$ cat src/rtl/realm_pkg.sv
// Shared constants and width helpers for the REALM log-domain arithmetic blocks.
package realm_pkg;

  localparam int SZ_DEF   = 8;
  localparam int M_DEF    = 8;
  localparam int FRAC_DEF = 8;

  function automatic int clog2(input int value);
    int r;
    r = 0;
    while ((1 << r) < value) r++;
    return r;
  endfunction

  function automatic int q_width(input int sz, input int frac);
    return sz + frac;
  endfunction

endpackage

$ cat src/rtl/realm_lod_norm.sv
// Leading-one detect and normalize: returns the MS-one index, the fraction below
// the leading one (optionally truncated to M-1 bits with LSB forced 1) and a zero flag.
module realm_lod_norm
  import realm_pkg::*;
#(
  parameter int SZ = SZ_DEF,
  parameter int M  = M_DEF
) (
  input  logic [SZ-1:0]        x,
  output logic [clog2(SZ)-1:0] k,
  output logic [M-2:0]         f,
  output logic                 zero
);

  localparam int LGSZ = clog2(SZ);

  logic [SZ-1:0] norm;

  always_comb begin
    k = '0;
    for (int i = 0; i < SZ; i++) begin
      if (x[i]) k = LGSZ'(i);
    end
  end

  // SZ is a power of two, so SZ-1-k is simply ~k.
  assign norm = x << (~k);
  assign zero = ~norm[SZ-1];

  generate
    if (M == SZ) begin : g_exact
      assign f = norm[SZ-2:0];
    end else if (M > 2) begin : g_trunc
      assign f = {norm[SZ-2 -: M-2], 1'b1};
    end else begin : g_min
      assign f = 1'b1;
    end
  endgenerate

endmodule

$ cat src/rtl/realm_log_div_pipe.sv
// Three-stage Mitchell log/antilog approximate divider Q ~= X/Y with a
// valid/ready chain that sustains one result per cycle.
module realm_log_div_pipe
  import realm_pkg::*;
#(
  parameter int SZ   = SZ_DEF,
  parameter int M    = M_DEF,
  parameter int FRAC = FRAC_DEF
) (
  input  logic                          clk,
  input  logic                          rst,
  input  logic                          in_valid,
  output logic                          in_ready,
  input  logic [SZ-1:0]                 in_x,
  input  logic [SZ-1:0]                 in_y,
  output logic                          out_valid,
  input  logic                          out_ready,
  output logic [q_width(SZ, FRAC)-1:0]  out_q,
  output logic                          out_dz
);

  localparam int LGSZ = clog2(SZ);
  localparam int KW   = LGSZ + 1;
  localparam int QW   = q_width(SZ, FRAC);
  // Antilog works on mant * 2^(exp+SZ), keeping M-1+SZ fractional bits.
  localparam int WW   = M + 2 * SZ - 1;
  localparam int DROP = M - 1 + SZ - FRAC;

  // S1: LOD + normalize for both operands
  logic [SZ-1:0]   op     [2];
  logic [LGSZ-1:0] k_s    [2];
  logic [M-2:0]    f_s    [2];
  logic            z_s    [2];

  assign op[0] = in_x;
  assign op[1] = in_y;

  genvar gi;
  generate
    for (gi = 0; gi < 2; gi++) begin : g_lod
      realm_lod_norm #(.SZ(SZ), .M(M)) u_lod (
        .x    (op[gi]),
        .k    (k_s[gi]),
        .f    (f_s[gi]),
        .zero (z_s[gi])
      );
    end
  endgenerate

  logic            v1_q, v2_q, v3_q;
  logic            ready1, ready2, ready3;
  logic [LGSZ-1:0] kx_q, ky_q;
  logic [M-2:0]    fx_q, fy_q;
  logic            zx1_q, zy1_q;

  logic [M-1:0]    mant2_q, mant2_d;
  logic [KW-1:0]   exp2_q, exp2_d;
  logic            zx2_q, zy2_q;

  logic [QW-1:0]   q3_q, q3_d;
  logic            dz3_q;

  assign ready3   = ~v3_q | out_ready;
  assign ready2   = ~v2_q | ready3;
  assign ready1   = ~v1_q | ready2;
  assign in_ready = ready1;

  // S2: log subtract. A negative fraction difference already reads as 2+f in
  // M-bit two's complement, so the mantissa is always {1, low bits} and only
  // the exponent needs the borrow.
  logic [M-1:0]  f_diff;
  logic [KW-1:0] k_diff;

  assign f_diff  = {1'b0, fx_q} - {1'b0, fy_q};
  assign k_diff  = KW'(kx_q) - KW'(ky_q);
  assign mant2_d = {1'b1, f_diff[M-2:0]};
  assign exp2_d  = k_diff - {{(KW-1){1'b0}}, f_diff[M-1]};

  // S3: antilog shift plus zero-operand overrides
  logic [KW-1:0] sh;
  logic [WW-1:0] wide;

  assign sh   = exp2_q + KW'(SZ);
  assign wide = WW'(mant2_q) << sh;

  always_comb begin
    q3_d = wide[DROP +: QW];
    if (zy2_q) begin
      q3_d = '1;
    end else if (zx2_q) begin
      q3_d = '0;
    end
  end

  always_ff @(posedge clk) begin
    if (rst) begin
      v1_q    <= 1'b0;
      v2_q    <= 1'b0;
      v3_q    <= 1'b0;
      kx_q    <= '0;
      ky_q    <= '0;
      fx_q    <= '0;
      fy_q    <= '0;
      zx1_q   <= 1'b0;
      zy1_q   <= 1'b0;
      mant2_q <= '0;
      exp2_q  <= '0;
      zx2_q   <= 1'b0;
      zy2_q   <= 1'b0;
      q3_q    <= '0;
      dz3_q   <= 1'b0;
    end else begin
      if (ready1) begin
        v1_q  <= in_valid;
        kx_q  <= k_s[0];
        ky_q  <= k_s[1];
        fx_q  <= f_s[0];
        fy_q  <= f_s[1];
        zx1_q <= z_s[0];
        zy1_q <= z_s[1];
      end
      if (ready2) begin
        v2_q    <= v1_q;
        mant2_q <= mant2_d;
        exp2_q  <= exp2_d;
        zx2_q   <= zx1_q;
        zy2_q   <= zy1_q;
      end
      if (ready3) begin
        v3_q  <= v2_q;
        q3_q  <= q3_d;
        dz3_q <= zy2_q;
      end
    end
  end

  assign out_valid = v3_q;
  assign out_q     = q3_q;
  assign out_dz    = dz3_q;

endmodule
$ cat config.mk
export PLATFORM = ihp-sg13g2
export DESIGN_NAME = realm_log_div_pipe
export DESIGN_NICKNAME = d
export VERILOG_FILES = /design/src/rtl/realm_pkg.sv /design/src/rtl/realm_lod_norm.sv /design/src/rtl/realm_log_div_pipe.sv
export SDC_FILE = /design/constraint.sdc
export NUM_CORES = 1
export LEC_CHECK = 0
export BUFFER_PORTS_ARGS = -buffer_cell sg13g2_buf_1
export CORE_ASPECT_RATIO = 1.4
export CORE_MARGIN = 20
export CORE_UTILIZATION = 54
export DETAILED_ROUTE_END_ITERATION = 12
export GPL_TIMING_DRIVEN = 0
export PLACE_DENSITY_LB_ADDON = 0.25
export SYNTH_ARGS = -nofsm -noshare
export SYNTH_HDL_FRONTEND = slang
export SYNTH_SLANG_ARGS = --single-unit
export TNS_END_PERCENT = 30
$ cat constraint.sdc
create_clock -name clk -period 1.2 [get_ports clk]
set_input_delay 0 -clock clk [delete_from_list [all_inputs] [get_ports clk]]
set_output_delay 0 -clock clk [all_outputs]
set_load 0.01 [all_outputs]
==> results.ini, run 1 <==
[run_status]
status=complete, but fails checks
violations=negative setup slack

[drt]
ant_nets=0
avgRoutedWirePerCell_um=23.6
drtPass1Iterations=4
drcViolationCount=0
routed_wl_um=14100
drt_first_iter_violations=244
num_vias=3585
viasPerCell=6.01

[floorplanning]
die_h_um=170
dieWidth_um=133
pin_count=39
taps=0
rows=33
start_util=0.566
die-area_sq_um=22600
fp.coreArea_sq_um=11500

[synthesis]
ys_seq_area_frac=0.422
syn_avg_cell_area_sq_um=14.5
ys_seq_elements=56
syn_area_sq_um=6510
synth.distinct_cells=31
syn-instance-count=450
synthFlopType=dfrbpq_1
ys.warnings.count=1

[sta]
drv_slew=0
clock_skew_ps=6.68
timing.final.crit_share=1.16
rsz0062_at_grt=yes
setup_tns_ps=-1260
timing.final.crit_period_ps=1390
setup_ws_ps=-188
hold_viol=0
setup_violations=13
fmax_mhz=720
drv_fanout=0
tightest_slew_ps=369
slew_headroom=0.853

[grt]
first_global_vias=3194
grt_max_degree=9
grt_overflow=0
grt_pass1_wl_um=21400
grtUsageTotal=0.0859
antenna_found_initial=0

[setup_path]
crit_chain=nor2b_2 -> a221oi_1 -> buf_2 -> o21ai_1 -> buf_4 -> nand2_2 -> a221oi_1 -> buf_1 -> o21ai_1 -> a21oi_1
crit_fanout=7
slowest_stage=a221oi_1
cp_num_buf_inv=3
critPathLaunchType=flop
worstSetupPathType=flop to flop
path_delay_family=compound AO/OA/AOI/OAI gates
required_ps=1310
worst_path_largest_cell_delay_ps=200
crit_path_end_kind=flop
arrival_ps=1500

[layout]
antenna_cells=0
fin_area_sq_um=8040
final_util=0.699
drive_above_1_share=0.106
final_cells=597
multi_input_area_sq_um=3410
areaGrowthSynthToFinish_pct=23.6
fillers=550
final_nets=619
regArea_sq_um=2750

[clock_tree]
cts_buffers=9
cts_tree=built
h-tree-depth=3
clk_latency_ps=230
cts-root-buf=buf_4
cts_buffer_depth=2
clk_pin_slew_ps=50
clock_sinks=56

[run]
cap_violations=0

[power_and_ir_drop]
ir_drop_v=0.00588
combPwrFrac=0.216
swShare=0.218
seq_power_share=0.636
power_mw=4.43
clockPowerShare=0.148
leakagePower_nw=264
cellPowerDensity_nw_per_um2=551
power.internal_mw=3.47
p_switching_mw=0.964

[placement]
dp_cells=559
post-dp-hpwl_um=10900
dpl_cell_area_sq_um=7300
gp_congestion=0.503
port-buffer-count=35

[min_path]
hp-class=primary input to flop

metrics by stage:
stage,hold slack (ps),setup slack (ps)
4_1_cts,8.37,-148
3_3_place_gp,186,-204
6_report,30.9,-188
2_1_floorplan,103,-18.2
5_1_grt,15.9,-284
3_5_place_dp,179,-399
final timing paths:
kind	startpoint	end	slack, ps	cells after the start
min	in_x[0]	fx_q[0]	30	3
max	fy_q[0]	exp2_q[3]	-190	10
min reg2reg	zy1_q	zy1_q	300	2
max reg2reg	fy_q[0]	exp2_q[3]	-190	10
tightest hold or removal path, delay by kind of cell:
family	cells	cell delay (ps)
buf+inv	1	100
simple gates	1	70
compound gates	1	60
cell usage after synthesis (2+ instances only):
library cell	instances	share of area
nor2_1	61	0.068
dfrbpq_1	56	0.42
o21ai_1	56	0.078
a21oi_1	47	0.066
nand2_1	33	0.037
inv_1	26	0.022
mux2_1	25	0.070
buf_1	24	0.027
nand2b_1	15	0.021
nor2b_1	15	0.021
a22oi_1	13	0.022
and2_1	13	0.018
nor3_1	11	0.015
nand3_1	10	0.014
xnor2_1	9	0.020
a221oi_1	7	0.016
buf_2	4	0.0056
xor2_1	4	0.0089
a21o_1	3	0.0059
mux4_1	3	0.018
or2_1	3	0.0042
nor2_2	2	0.0033
or3_1	2	0.0039
state kept, by name (all words and copies together), names as in the netlist, 3 cells and up:
signal   cells
fx_q         7
kx_q         3
fy_q         7
mant2_q      8
exp2_q       4
out_q       16
ky_q         3
kinds of logic after synthesis:
family          share of synthesized area
other cells                       0.00112
xor+xnor                           0.0290
simple gates                        0.213
compound gates                      0.187
flops                               0.422
mux                                0.0873
buf+inv                            0.0611
cell type report:
cell class / instances / share of cell area
plain buffers: 28 / 0.0393
clock buffers: 9 / 0.0162
inverters: 27 / 0.0199
multi-input cells: 336 / 0.425
flip-flops and latches: 56 / 0.343
tie cells: 56 / 0.0505
repair buffers: 85 / 0.107
power by group through the flow:
stage	combinational [mW]	sequential, mW	clock, mW
2_1_floorplan	0.648	2.83	0
3_3_place_gp	0.825	2.83	0
3_5_place_dp	0.872	2.84	0
4_1_cts	0.919	2.81	0.681
5_1_grt	1.04	2.83	0.740
6_report	0.957	2.82	0.657
cells in the final DEF, fill, tap and decap left out, types with 2 or more instances in the layout:
master    netlist  layout
a22oi_1        13      13
nand2_2         1       2
a21oi_1        47      46
tiehi           1      56
and2_1         13      13
buf_4           1      10
nor2b_2         1       3
nor3_1         11      10
buf_16          0       4
inv_1          26      26
buf_2           4      13
nand2b_1       15      15
nor2_1         61      52
a221oi_1        7       7
dfrbpq_2        0       6
buf_8           1      10
mux4_1          3       3
nand3_1        10      10
nor2b_1        15      13
o21ai_1        56      56
a21o_1          3       3
nor2_2          2      11
mux2_1         25      25
xor2_1          4       4
xnor2_1         9       9
or3_1           2       2
nand2_1        33      32
buf_1          24      84
dfrbpq_1       56      50
or2_1           3       3
layer usage:
layer   part of all wire  track usage  up-vias  wire length, um
Metal5            0.0075            0        -              106
Metal3              0.34       0.0955      140             4730
Metal1                 -            -     1820                -
Metal4             0.068      0.00252        8              967
Metal2              0.59        0.270     1617             8310
what timing repair did:
action,CTS,global route
setup buffers,24,9
hold endpoints to repair,1,0
gates resized for setup,37,26
pin swaps,14,16
endpoints found under the setup margin,50,45
hold buffers,1,0
No activity file was read; power rests on OpenSTA's default activity.
==> run 2, diff against run 1 <==
--- a/config.mk
+++ b/config.mk
@@ -7,7 +7,6 @@
 export LEC_CHECK = 0
 export BUFFER_PORTS_ARGS = -buffer_cell sg13g2_buf_1
 export CORE_ASPECT_RATIO = 1.4
-export CORE_MARGIN = 20
 export CORE_UTILIZATION = 54
 export DETAILED_ROUTE_END_ITERATION = 12
 export GPL_TIMING_DRIVEN = 0
==> results.ini, run 2 (synthesis results as in run 1) <==
[clock_tree]
clk_pin_slew_ps=60  ; about the same
clock_sinks=56  ; unchanged
cts_buffer_depth=2  ; unchanged
h-tree-depth=3  ; unchanged
cts-root-buf=buf_4
clk_latency_ps=240  ; about the same
cts_buffers=9  ; unchanged
cts_tree=built

[grt]
grt_overflow=0  ; unchanged
grt_max_degree=9  ; unchanged
antenna_found_initial=0  ; unchanged
grtUsageTotal=0.0939  ; +0.00794
first_global_vias=3354  ; +5.0%
grt_pass1_wl_um=21900  ; +2.0%

[power_and_ir_drop]
cellPowerDensity_nw_per_um2=553  ; +0.39%
leakagePower_nw=255  ; -3.5%
power_mw=4.50  ; +1.5%
ir_drop_v=0.00957  ; +63%

[drt]
drt_first_iter_violations=326  ; +34%
routed_wl_um=14400  ; +2.3%
num_vias=3762  ; +4.9%
ant_nets=0  ; unchanged
drtPass1Iterations=4  ; unchanged
drcViolationCount=0  ; unchanged
avgRoutedWirePerCell_um=23.6  ; -0.25%
viasPerCell=6.15  ; +2.4%

[setup_path]
worst_r2r_path_depth=10  ; unchanged
crit_chain=nand2b_1 -> a221oi_1 -> buf_2 -> o21ai_1 -> buf_8 -> nand2_2 -> a221oi_1 -> buf_2 -> xnor2_1 -> a21oi_1
critPathLaunchType=flop
slowest_stage=dfrbpq_2
r2r_setup_slack_ps=-170  ; +20 ps
crit_start=fy_q[1]
worst_path_largest_cell_delay_ps=210  ; about the same
required_ps=1330  ; +20 ps
r2r_start=fy_q[1]
crit_fanout=6  ; -1
worstSetupPathType=flop to flop
arrival_ps=1500  ; about the same
crit_path_end_kind=flop

[sta]
rsz0062_at_grt=yes
drv_slew=0  ; unchanged
fmax_mhz=730  ; +1.3%
setup_ws_ps=-171  ; +17.7 ps
setup_violations=8  ; -5
hold_viol=0  ; unchanged
drv_fanout=0  ; unchanged
timing.final.crit_share=1.14  ; -0.0148
clock_skew_ps=8.40  ; +1.72 ps
holdWs_ps=31.3  ; +0.446 ps
timing.final.crit_period_ps=1370  ; -17.7 ps
slew_headroom=0.869  ; +0.0161
tightest_slew_ps=328  ; -40.4 ps

[layout]
areaGrowthSynthToFinish_pct=25.0
antenna_cells=0  ; unchanged
fin_area_sq_um=8130  ; +1.1%
final_nets=634  ; +2.4%
layout_common_cells=buf_1 (98), nor2_1 (57), o21ai_1 (56), tiehi (56), dfrbpq_1 (51)
layout_commonest_cell=buf_1
largest_reg_flops=16  ; unchanged
drive_above_1_share=0.103  ; -0.00259

[run_status]
status=complete, but fails checks
violations=negative setup slack

[min_path]
holdCritStartpoint=in_x[6]
min_path_cells=3  ; unchanged
hp-class=primary input to flop

[floorplanning]
die_h_um=165  ; -2.9%
pin_count=39  ; unchanged
taps=0  ; unchanged
rows=33  ; unchanged
start_util=0.566  ; unchanged
die-area_sq_um=21100  ; -6.6%
dieWidth_um=128  ; -3.8%
fp.coreArea_sq_um=11500  ; unchanged

[placement]
dpl_cell_area_sq_um=7300  ; unchanged
port-buffer-count=35  ; unchanged
post-dp-hpwl_um=10700  ; -1.1%
gp_congestion=0.491  ; -2.5%

[run]
cap_violations=0  ; unchanged

run 2: per-stage QoR:
step | std cells | utilization | setup slack [ps] | TNS [ps]
after floorplan | 505 | - | -18.2 | -18.2
after global placement | 540 | 0.623 | -193 | -3070
after detailed placement | 559 | 0.635 | -421 | -9290
after CTS | 598 | 0.676 | -114 | -404
after global routing | 612 | 0.707 | -292 | -2060
final | 612 | 0.707 | -171 | -1040
run 2: repair_timing:
action	in CTS	in global routing
pin swaps	17	15
setup buffers	29	16
resized for setup	27	34
hold buffers	2	0
hold endpoints to repair	2	0
endpoints found under the setup margin	51	47
run 2: layout make-up:
| cell class | count | area, sq um |
|---|---|---|
| inverter | 27 | 149 |
| timing repair buffer | 100 | 945 |
| buffer | 28 | 319 |
| clock buffer | 9 | 131 |
| multi-input combinational | 336 | 3430 |
| tie | 56 | 406 |
| fill | 566 | 3360 |
| sequential | 56 | 2750 |
run 2: power breakdown:
group          switching, mW  internal, mW
Combinational          0.512         0.498
Sequential            0.0921          2.73
Clock                  0.393         0.277
run 2: layer usage:
metal | vias up | global-route usage | wire length (um)
Metal5 | - | 0 | 16
Metal4 | 3 | 0.00563 | 1480
Metal3 | 192 | 0.112 | 4800
Metal2 | 1713 | 0.279 | 8140
Metal1 | 1854 | - | -
run 2: final timing paths:
path               end
min            fx_q[5]
max reg2reg  exp2_q[2]
max          exp2_q[2]
min reg2reg     out_dz
run 2: worst max-delay path, delay by kind of cell, from the launching register on:
kind	cells	cell delay, ps
AOI/OAI and AO/OA	4	440
xor gates and xnor gates	1	90
buffers and inverters	3	360
DFF	1	210
and+or+nand+nor	2	160
==> run 3, diff against run 2 <==
--- a/config.mk
+++ b/config.mk
@@ -6,7 +6,7 @@
 export NUM_CORES = 1
 export LEC_CHECK = 0
 export BUFFER_PORTS_ARGS = -buffer_cell sg13g2_buf_1
-export CORE_ASPECT_RATIO = 1.4
+export CORE_ASPECT_RATIO = 0.5
 export CORE_UTILIZATION = 54
 export DETAILED_ROUTE_END_ITERATION = 12
 export GPL_TIMING_DRIVEN = 0
==> results.ini, run 3 (synthesis results as in run 1) <==
[layout]
fillers=602  ; +6.4%
antenna_cells=0  ; unchanged
layout_commonest_cell=buf_1
final_cells=591  ; -3.4%
regArea_sq_um=2760  ; +0.13%
drive_above_1_share=0.0914  ; -0.0116
multi_input_area_sq_um=3400  ; -0.85%
largest_reg_flops=16  ; unchanged
areaGrowthSynthToFinish_pct=22.1
final_nets=613  ; -3.3%
layout_common_cells=buf_1 (83), nor2_1 (58), o21ai_1 (56), tiehi (56), dfrbpq_1 (49)

[sta]
timing.final.crit_period_ps=1370  ; -4.92 ps
fmax_mhz=732  ; +0.36%
setup_tns_ps=-861  ; +175 ps
setup_violations=7  ; -1
tightest_slew_ps=330  ; +1.22 ps
slew_headroom=0.869  ; about the same
drv_fanout=0  ; unchanged
hold_viol=0  ; unchanged
drv_slew=0  ; unchanged
rsz0062_at_grt=yes
setup_ws_ps=-166  ; +4.92 ps
clock_skew_ps=3.82  ; -4.58 ps
timing.final.crit_share=1.14  ; -0.00410

[placement]
pre_cts_slack_ps=-370  ; +50.9 ps
gp_congestion=0.534  ; +8.8%
post-dp-hpwl_um=9890  ; -8.0%
dp_cells=559  ; unchanged
port-buffer-count=35  ; unchanged

[power_and_ir_drop]
ir_drop_v=0.00877  ; -8.4%
combPwrFrac=0.201  ; -0.024
seq_power_share=0.592  ; -0.035
swShare=0.214  ; -0.00782
p_switching_mw=1.02  ; +2.6%
leakagePower_nw=273  ; +7.3%
clockPowerShare=0.207  ; +0.058
cellPowerDensity_nw_per_um2=602  ; +8.9%
power.internal_mw=3.76  ; +7.4%

[setup_path]
arrival_ps=1400  ; -100 ps
r2r_start=fy_q[1]
required_ps=1240  ; -90 ps
crit_path_end_kind=flop
regToRegEndpoint=mant2_q[6]
worstSetupPathType=flop to flop
critPathLaunchType=flop
crit_fanout=7  ; +1
r2r_setup_slack_ps=-170  ; about the same
worst_r2r_path_depth=9  ; -1

[floorplanning]
die-area_sq_um=21400  ; +1.7%
rows=20  ; -39%
fp.coreArea_sq_um=11700  ; +1.6%
taps=0  ; unchanged
pin_count=39  ; unchanged
start_util=0.557  ; -0.00914
die_h_um=113  ; -32%
dieWidth_um=190  ; +49%

[run]
cap_violations=0  ; unchanged

[clock_tree]
cts_tree=built
cts_buffer_depth=2  ; unchanged
cts_buffers=9  ; unchanged
cts-root-buf=buf_8
clk_latency_ps=170  ; -70 ps
clock_sinks=56  ; unchanged
h-tree-depth=3  ; unchanged
clk_pin_slew_ps=30  ; -30 ps

[run_status]
status=complete, but fails checks
violations=negative setup slack

[grt]
grtUsageTotal=0.0801  ; -0.0138
grt_pass1_wl_um=20200  ; -7.3%
grt_max_degree=9  ; unchanged
grt_overflow=0  ; unchanged
first_global_vias=3389  ; +1.0%
antenna_found_initial=0  ; unchanged

[drt]
avgRoutedWirePerCell_um=22.8  ; -3.5%
wl_metal3_um=5970  ; +24%
drcViolationCount=0  ; unchanged
ant_nets=0  ; unchanged
routed-wl-metal4_um=837  ; -43%
drt-metal2-wl_um=6630  ; -19%
top_layer_used=Metal5
drt_first_iter_violations=254  ; -22%
viasPerCell=5.90  ; -4.0%
drtPass1Iterations=5  ; +1
num_vias=3488  ; -7.3%
routed_wl_um=13400  ; -6.9%

[min_path]
min_path_cells=3  ; unchanged
whs_endpoint=fx_q[0]
holdCritStartpoint=in_x[0]
hp-class=primary input to flop

-- run 3: changes by cell type in the layout (fill, tap and decap cells not counted), sizes merged --
cell	before	now
buf	135	114
-- run 3: area by class of cell --
type                    count  share of cell area
plain buffers              27              0.0352
clock buffers               9              0.0267
inverters                  27              0.0187
multi-input cells         336               0.428
flip-flops and latches     56               0.347
tie cells                  56              0.0512
repair buffers             80              0.0932
-- run 3: power groups by stage --
stage          clock, mW  combinational (mW)  sequential [mW]
2_1_floorplan          0               0.648             2.83
3_3_place_gp           0               0.825             2.83
3_5_place_dp           0               0.861             2.84
4_1_cts            0.995               0.880             2.83
5_1_grt             1.06                1.06             2.85
6_report           0.991               0.964             2.83
-- run 3: per-stage QoR --
| step | util | power (mW) | instance area (sq um) | hold WS [ps] |
|---|---|---|---|---|
| floorplan | - | 3.48 | 6910 | 103 |
| global placement | 0.613 | 3.66 | 7160 | 168 |
| detailed placement | 0.625 | 3.70 | 7300 | 168 |
| CTS | 0.656 | 4.70 | 7660 | 66.2 |
| global route | 0.680 | 4.97 | 7940 | 75.2 |
| finish | 0.680 | 4.78 | 7940 | 67.2 |
-- run 3: how the worst max path moves through the flow --
stage	from	endpoint
final	fy_q[1]	mant2_q[6]
after global routing	fy_q[1]	mant2_q[6]
after CTS	fy_q[0]	exp2_q[2]
after detailed placement	out_valid	fx_q[5]
after global placement	fy_q[0]	exp2_q[2]
after floorplan	fy_q[0]	exp2_q[2]
-- run 3: layer usage --
metal   global-route usage  vias to the layer above
Metal5                   0                        -
Metal1                   -                     1805
Metal4             0.00196                        4
Metal2               0.193                     1529
Metal3               0.133                      150
-- run 3: critical path, cell delays in order, from the launching register on --
cell and delay (ps):
dfrbpq_2 200, nand2b_1 110, a221oi_1 240, o21ai_1 160
buf_8 110, buf_2 70, a21oi_2 70, or3_1 110
nand3_1 80, a21oi_1 90
-- run 3: timing repair --
item                                    4_1_cts  5_1_grt
setup buffers                                11       14
gates cloned                                  0        0
endpoints found under the hold margin         2        0
pin swaps                                     9       17
gates resized for setup                      19       28
hold buffers                                  2        0
endpoints found under the setup margin       48       44
